--- config.mk ---
export PLATFORM = asap7
export DESIGN_NAME = decode_stage_p
export DESIGN_NICKNAME = d
export VERILOG_FILES = /design/src/rtl/decode_stage_p.sv
export SDC_FILE = /design/constraint.sdc
export NUM_CORES = 2
export LEC_CHECK = 0
export BUFFER_PORTS_ARGS = -buffer_cell BUFx2_ASAP7_75t_R
export CAP_MARGIN = 20
export CORE_ASPECT_RATIO = 0.6
export CORE_UTILIZATION = 40
export CORNER = BC
export DETAILED_ROUTE_END_ITERATION = 10
export GPL_TIMING_DRIVEN = 0
export PLACE_DENSITY = 0.62
export SETUP_SLACK_MARGIN = 2.0
export SLEW_MARGIN = 20
export SYNTH_ARGS = -nofsm -noshare
export SYNTH_HDL_FRONTEND = slang
export SYNTH_SLANG_ARGS = --single-unit
--- constraint.sdc ---
# times in ps, capacitances in fF
create_clock -name clk -period 330 [get_ports clk]
set_input_delay 66 -clock clk [delete_from_list [all_inputs] [get_ports clk]]
set_output_delay 66 -clock clk [all_outputs]
set_load 1 [all_outputs]
--- src/rtl/decode_stage_p.sv ---
// decode_stage_p: instruction decode, 2-read/1-write register file and ID/EX pipeline register.
// Optional macro DECODE_BYPASS_EN enables write-through forwarding from the writeback port.
module decode_stage_p #(
    parameter int DATA_W = 18,
    parameter int PC_W   = 9,
    parameter int RA_W   = 5
) (
    input  logic              clk,
    input  logic              rst,
    input  logic [32:0]       instr_d,
    input  logic              valid_d,
    input  logic [PC_W-1:0]   pc_d,
    input  logic [PC_W-1:0]   pc_plus4_d,
    input  logic              stall,
    input  logic              flush,
    input  logic              reg_write_w,
    input  logic [RA_W-1:0]   rd_w,
    input  logic [DATA_W-1:0] result_w,
    output logic              valid_e,
    output logic              reg_write_e,
    output logic              alu_src_e,
    output logic              mem_write_e,
    output logic              result_src_e,
    output logic              branch_e,
    output logic [2:0]        alu_control_e,
    output logic [1:0]        rgb_e,
    output logic [DATA_W-1:0] rd1_e,
    output logic [DATA_W-1:0] rd2_e,
    output logic [DATA_W-1:0] imm_e,
    output logic [RA_W-1:0]   rs1_e,
    output logic [RA_W-1:0]   rs2_e,
    output logic [RA_W-1:0]   rd_e,
    output logic [PC_W-1:0]   pc_e,
    output logic [PC_W-1:0]   pc_plus4_e,
    output logic              hazard
);
    localparam int NREG = 2 ** RA_W;

    logic              inm;
    logic [1:0]        tipo;
    logic [1:0]        op;
    logic [RA_W-1:0]   rs1_f;
    logic [RA_W-1:0]   rs2_f;
    logic [RA_W-1:0]   rd_f;
    logic [DATA_W-1:0] imm_d;

    assign inm   = instr_d[32];
    assign tipo  = instr_d[31:30];
    assign op    = instr_d[29:28];
    assign rs1_f = RA_W'(instr_d[27:23]);
    assign rs2_f = RA_W'(instr_d[22:18]);
    assign rd_f  = (tipo == 2'b01) ? rs1_f : (inm ? rs2_f : RA_W'(instr_d[4:0]));
    assign imm_d = DATA_W'($signed(instr_d[17:0]));

    // Register file: entry 0 is a constant so it can never be written.
    logic [DATA_W-1:0] rf_q [NREG];

    genvar gi;
    generate
        for (gi = 0; gi < NREG; gi++) begin : g_rf
            if (gi == 0) begin : g_zero
                assign rf_q[gi] = '0;
            end else begin : g_entry
                logic [DATA_W-1:0] entry_reg;
                always_ff @(posedge clk) begin
                    if (rst) begin
                        entry_reg <= '0;
                    end else if (reg_write_w && rd_w == RA_W'(gi)) begin
                        entry_reg <= result_w;
                    end
                end
                assign rf_q[gi] = entry_reg;
            end
        end
    endgenerate

    logic [DATA_W-1:0] rd1_d;
    logic [DATA_W-1:0] rd2_d;

    always_comb begin
        rd1_d = rf_q[rs1_f];
        rd2_d = rf_q[rs2_f];
`ifdef DECODE_BYPASS_EN
        if (reg_write_w && rd_w != '0) begin
            if (rd_w == rs1_f) rd1_d = result_w;
            if (rd_w == rs2_f) rd2_d = result_w;
        end
`endif
    end

    logic       reg_write_d;
    logic       alu_src_d;
    logic       mem_write_d;
    logic       result_src_d;
    logic       branch_d;
    logic [2:0] alu_control_d;
    logic [1:0] rgb_d;

    always_comb begin
        reg_write_d   = 1'b0;
        alu_src_d     = 1'b0;
        mem_write_d   = 1'b0;
        result_src_d  = 1'b0;
        branch_d      = 1'b0;
        alu_control_d = 3'b000;
        rgb_d         = 2'b00;
        case (tipo)
            2'b00: begin
                reg_write_d   = 1'b1;
                alu_src_d     = inm;
                alu_control_d = {1'b0, op};
            end
            2'b01: begin
                if (op == 2'b00) begin
                    reg_write_d  = 1'b1;
                    alu_src_d    = 1'b1;
                    result_src_d = 1'b1;
                end else if (op == 2'b01) begin
                    mem_write_d = 1'b1;
                    alu_src_d   = 1'b1;
                end
            end
            2'b10: begin
                branch_d      = 1'b1;
                alu_control_d = 3'b001;
            end
            default: begin
                rgb_d = op;
            end
        endcase
    end

    // Control half of ID/EX: a bubble on flush, zeroed when the slot carries no instruction.
    always_ff @(posedge clk) begin
        if (rst || flush) begin
            valid_e       <= 1'b0;
            reg_write_e   <= 1'b0;
            alu_src_e     <= 1'b0;
            mem_write_e   <= 1'b0;
            result_src_e  <= 1'b0;
            branch_e      <= 1'b0;
            alu_control_e <= 3'b000;
            rgb_e         <= 2'b00;
        end else if (!stall) begin
            valid_e       <= valid_d;
            reg_write_e   <= valid_d & reg_write_d;
            alu_src_e     <= valid_d & alu_src_d;
            mem_write_e   <= valid_d & mem_write_d;
            result_src_e  <= valid_d & result_src_d;
            branch_e      <= valid_d & branch_d;
            alu_control_e <= valid_d ? alu_control_d : 3'b000;
            rgb_e         <= valid_d ? rgb_d : 2'b00;
        end
    end

    // Data half of ID/EX: flush overrides stall, so the slot still loads.
    always_ff @(posedge clk) begin
        if (rst) begin
            rd1_e      <= '0;
            rd2_e      <= '0;
            imm_e      <= '0;
            rs1_e      <= '0;
            rs2_e      <= '0;
            rd_e       <= '0;
            pc_e       <= '0;
            pc_plus4_e <= '0;
        end else if (flush || !stall) begin
            rd1_e      <= rd1_d;
            rd2_e      <= rd2_d;
            imm_e      <= imm_d;
            rs1_e      <= rs1_f;
            rs2_e      <= rs2_f;
            rd_e       <= rd_f;
            pc_e       <= pc_d;
            pc_plus4_e <= pc_plus4_d;
        end
    end

    assign hazard = valid_e & result_src_e & (rd_e != '0) & valid_d &
                    ((rd_e == rs1_f) | (rd_e == rs2_f));
endmodule
# Word level (Yosys, flattened, before mapping)
# Index checks and enable logic that the tools add are counted.
[op_classes]
addsub = 0
mul = 0
n_div = 0
order_cmp = 2
n_eq_ne = 36
shift = 0
mux = 21
bitwise = 12
n_reduce_logical = 38
[op_table]
columns = ["cell", "n"]
rows = [
  ["18-bit binary-select mux with 5-bit select", 2],
  ["5-bit == test, second input constant", 16],
  ["18-bit two-way mux", 4],
  ["5-bit by 4-bit == test with 1-bit output, second input constant", 8],
  ["1-bit logical AND", 31],
  ["5-bit by 3-bit == test with 1-bit output, second input constant", 4],
  ["6-bit greater-or-equal comparator, second input constant", 2],
  ["5-bit NOT with 6-bit output", 2],
  ["5-bit by 2-bit == test with 1-bit output, second input constant", 2],
  ["5-bit == test", 2],
  ["5-bit two-way mux", 2],
  ["1-bit AND", 9],
  ["1-bit two-way mux", 7],
  ["5-bit by 1-bit == test with 1-bit output, second input constant", 1],
  ["5-bit nonzero test", 1],
  ["2-bit by 1-bit == test with 1-bit output, second input constant", 2],
  ["2-bit logical NOT", 2],
  ["2-bit two-way mux", 2],
  ["1-bit one-hot mux with 2 select lines", 2],
  ["2-bit one-hot mux with 2 select lines", 1],
  ["3-bit two-way mux", 1],
  ["3-bit OR reduction", 1],
  ["2-bit == test, second input constant", 1],
  ["1-bit logical OR", 2],
  ["2 further kinds", 2],
]
[totals]
regBits = 656
latchBits = 0
ram_bits = 0
rom_bits = 0
out_inout_bits = 99
mem_count = 0

# Longest topological paths before layout
[logic_depth]
ltp_word = 5
ltp_mapped = 9
ltp_nobuf = 6

# Worst setup path after synthesis
# Ideal clock, no wire load.
[synth_path]
path_kind = "input port to output port"
from = "in instr_d[23]"
to = "out hazard"
arrival_time_ps = 200.7
setup_slack_ps = 63.3
stages = 7
cell_sequence = "BUFx6f > BUFx6f > BUFx3 > BUFx2 > XNOR2x2 > OR5x1 > AOI21x1"
[synth_via]
elab_chain_len = 3
[synth_rtl]
columns = ["item", "line_no", "text"]
rows = [
  ["start, declared", "10", "input logic [32:0] instr_d,"],
  ["5-bit == test", "180", "((rd_e == rs1_f) | (rd_e == rs2_f));"],
  ["1-bit OR", "180", ""],
  ["1-bit AND", "179", "assign hazard = valid_e & result_src_e & (rd_e != '0) & valid_d &"],
  ["end, declared", "35", "output logic hazard"],
]
# Every way passes these cells.

# Final worst setup path
# Ends and elaborated chain as after synthesis.

==> results.cfg <==
[layout]
final_cell_mix = OA211x2, NAND2x1, DFFHQNx1
nets = 4564
largest_register_ffs = 558
final_common_cell = OA211x2
syn_to_final_growth_pct = 7.40
final_area_um2 = 569
drive_gt1_frac = 0.456
n_antenna_cell = 0

[yosys]
ys_ff_latch = 655
postSynthAreaPerCell_um2 = 0.124
synth_warnings = 1
netlist_area_um2 = 530
seq_area_frac_synth = 0.361
synth_cells = 4277
synthDistinctLibCells = 31
syn_nets = 4357

[grt]
grt_overflow = 0
grt_pass1_wl_mm = 28.5
grt_max_degree = 30
grt_pass1_vias = 37800
track_usage = 0.169

[sta]
worst_pin_slew_ps = 112
clock_skew_ps = 9.63
setup_viol = 0
rsz0062_at_grt = false
period_needed_ps = 325
slew_viol_final = 0
period_share = 0.984
tns_ps = 0
fmax_ghz = 3.08
finalHoldViolCount = 0
slew-limit-headroom = 0.651

[setup_path]
crit_path_end_kind = output pin
crit_arrival_ps = 259
critical_path_required_ps = 264
critPathMaxFanout = 10
start_kind = input pin
crit_type = in -> out

[routing]
wl_per_cell_um = 4.56
drt_iter0_drc = 1527
ant_nets = 0
routed_wl_mm = 21.7
dr.pass1.iters = 5
vias = 48000
drcViolationCount = 0
via_per_inst = 10.1

[job]
drv_cap = 0

[place]
globalplace.congestion = 0.794
dp_hpwl_mm = 17.0
dpl-instance-area_um2 = 550
port_buffers = 171

[floorplan]
io_pins = 179
dieArea_mm2 = 0.00148
die_w_um = 49.0
rows = 104
start_util = 0.402
core_area_mm2 = 0.00132
die_h_um = 30.2

[power_and_ir_drop]
ir_worst_vdd_mv = 5.63
p_leak_nw = 379
p_per_area_mw_per_mm2 = 12500

[clock_network]
path_clk_slew_ps = 16
cts-root-buf = BUFx16f
clock_sinks = 655
cts_buffer_depth = 3
cts_hold_buf = 0
tritoncts = done
clock_latency_ps = 75
post-cts-setup-buffers = 0
cts_max_level = 2
ctsResizeCount = 0
numCtsBuffers = 34

[outcome]
status = complete, no violations

[hold_path]
hold_path.class = in -> reg
## report_power, final
| group | switching (mW) | internal (mW) |
|---|---|---|
| sequential | 0.0472 | 3.07 |
| combinational | 0.690 | 0.525 |
| clock | 1.18 | 1.61 |
## cell families (layout without fill, tap and decap cells)
family / after synthesis / count (layout) / synth area share
AOI/OAI and AO/OA: 1545 / 1545 / 0.325
xor gates and xnor gates: 10 / 10 / 0.00303
buffers and inverters: 755 / 985 / 0.0916
DFF: 655 / 655 / 0.361
other: 1 / 1 / 0.0000826
and+or+nand+nor: 1311 / 1311 / 0.220
## per-stage QoR
| step | hold slack (ps) | util | power [mW] | setup slack (ps) | std cells |
|---|---|---|---|---|---|
| floorplan | 38.8 | - | 4.06 | 63.3 | 4277 |
| global placement | 40.5 | 0.417 | 4.39 | 15.0 | 4709 |
| detailed placement | 40.1 | 0.417 | 4.39 | 14.3 | 4709 |
| CTS | 2.48 | 0.432 | 7.07 | 11.6 | 4768 |
| global route | 8.39 | 0.432 | 7.20 | 4.04 | 4768 |
| finish | 11.4 | 0.432 | 7.13 | 5.27 | 4768 |
## cells in the mapped netlist (all sizes together)
master  number  area, µm²
AND2       258       22.7
AND3        18       1.57
AND4         6      0.612
AND5         1      0.117
AO21       328       28.7
AO22       122       16.0
AO221        2      0.292
AO32        36       4.20
AOI21       37       4.32
AOI211       2      0.350
BUF        473       36.1
DFFHQN     655        191
INV        282       12.4
NAND2      812       71.0
NOR2         6      0.525
NOR3         1      0.160
OA21        79       8.06
OA211      917        107
OA33        22       3.21
OR2         58       5.07
OR3         80       7.00
OR4         52       5.31
OR5         19       2.22
TIELO        1     0.0437
XNOR2       10       1.60
## worst paths after layout
check	slack, ps	end	start	cells after the start
max reg2reg	131	rd1_e[7]$_SDFFE_PP0P_	g_rf[25].g_entry.entry_reg[7]$_SDFFE_PP0P_	6
min	11	rs1_e[4]$_SDFFE_PP0P_	rst	2
min reg2reg	41	rs1_e[4]$_SDFFE_PP0P_	rs1_e[4]$_SDFFE_PP0P_	1
max	5	hazard	instr_d[23]	8
## routing by layer
| layer | vias to the layer above | GRT usage | wire, µm |
|---|---|---|---|
| M1 | 15500 | - | - |
| M2 | 26000 | 0.425 | 8100 |
| M3 | 5561 | 0.255 | 7900 |
| M4 | 793 | 0.127 | 4820 |
| M5 | 108 | 0.0275 | 689 |
| M6 | 6 | 0.0103 | 219 |
| M7 | - | 0 | 4 |
## worst max-delay path: stages
cell and delay, ps:
BUFx6f 11, BUFx6f 19, BUFx3 25, BUFx2 32
XNOR2x2 28, OR5x1 34, AOI21x1 9, BUFx2 15
## final cells by class
type | count | area (µm²)
clock inverters | 13 | 1.72
repair buffers | 171 | 12.5
well taps | 261 | 7.61
tie cells | 1 | 0.0437
inverters | 282 | 12.4
fillers | 6678 | 749
plain buffers | 473 | 36.1
flip-flops and latches | 655 | 191
multi-input cells | 2866 | 290
clock buffers | 46 | 17.4
Note: power is estimated with default switching activity, not from simulation.
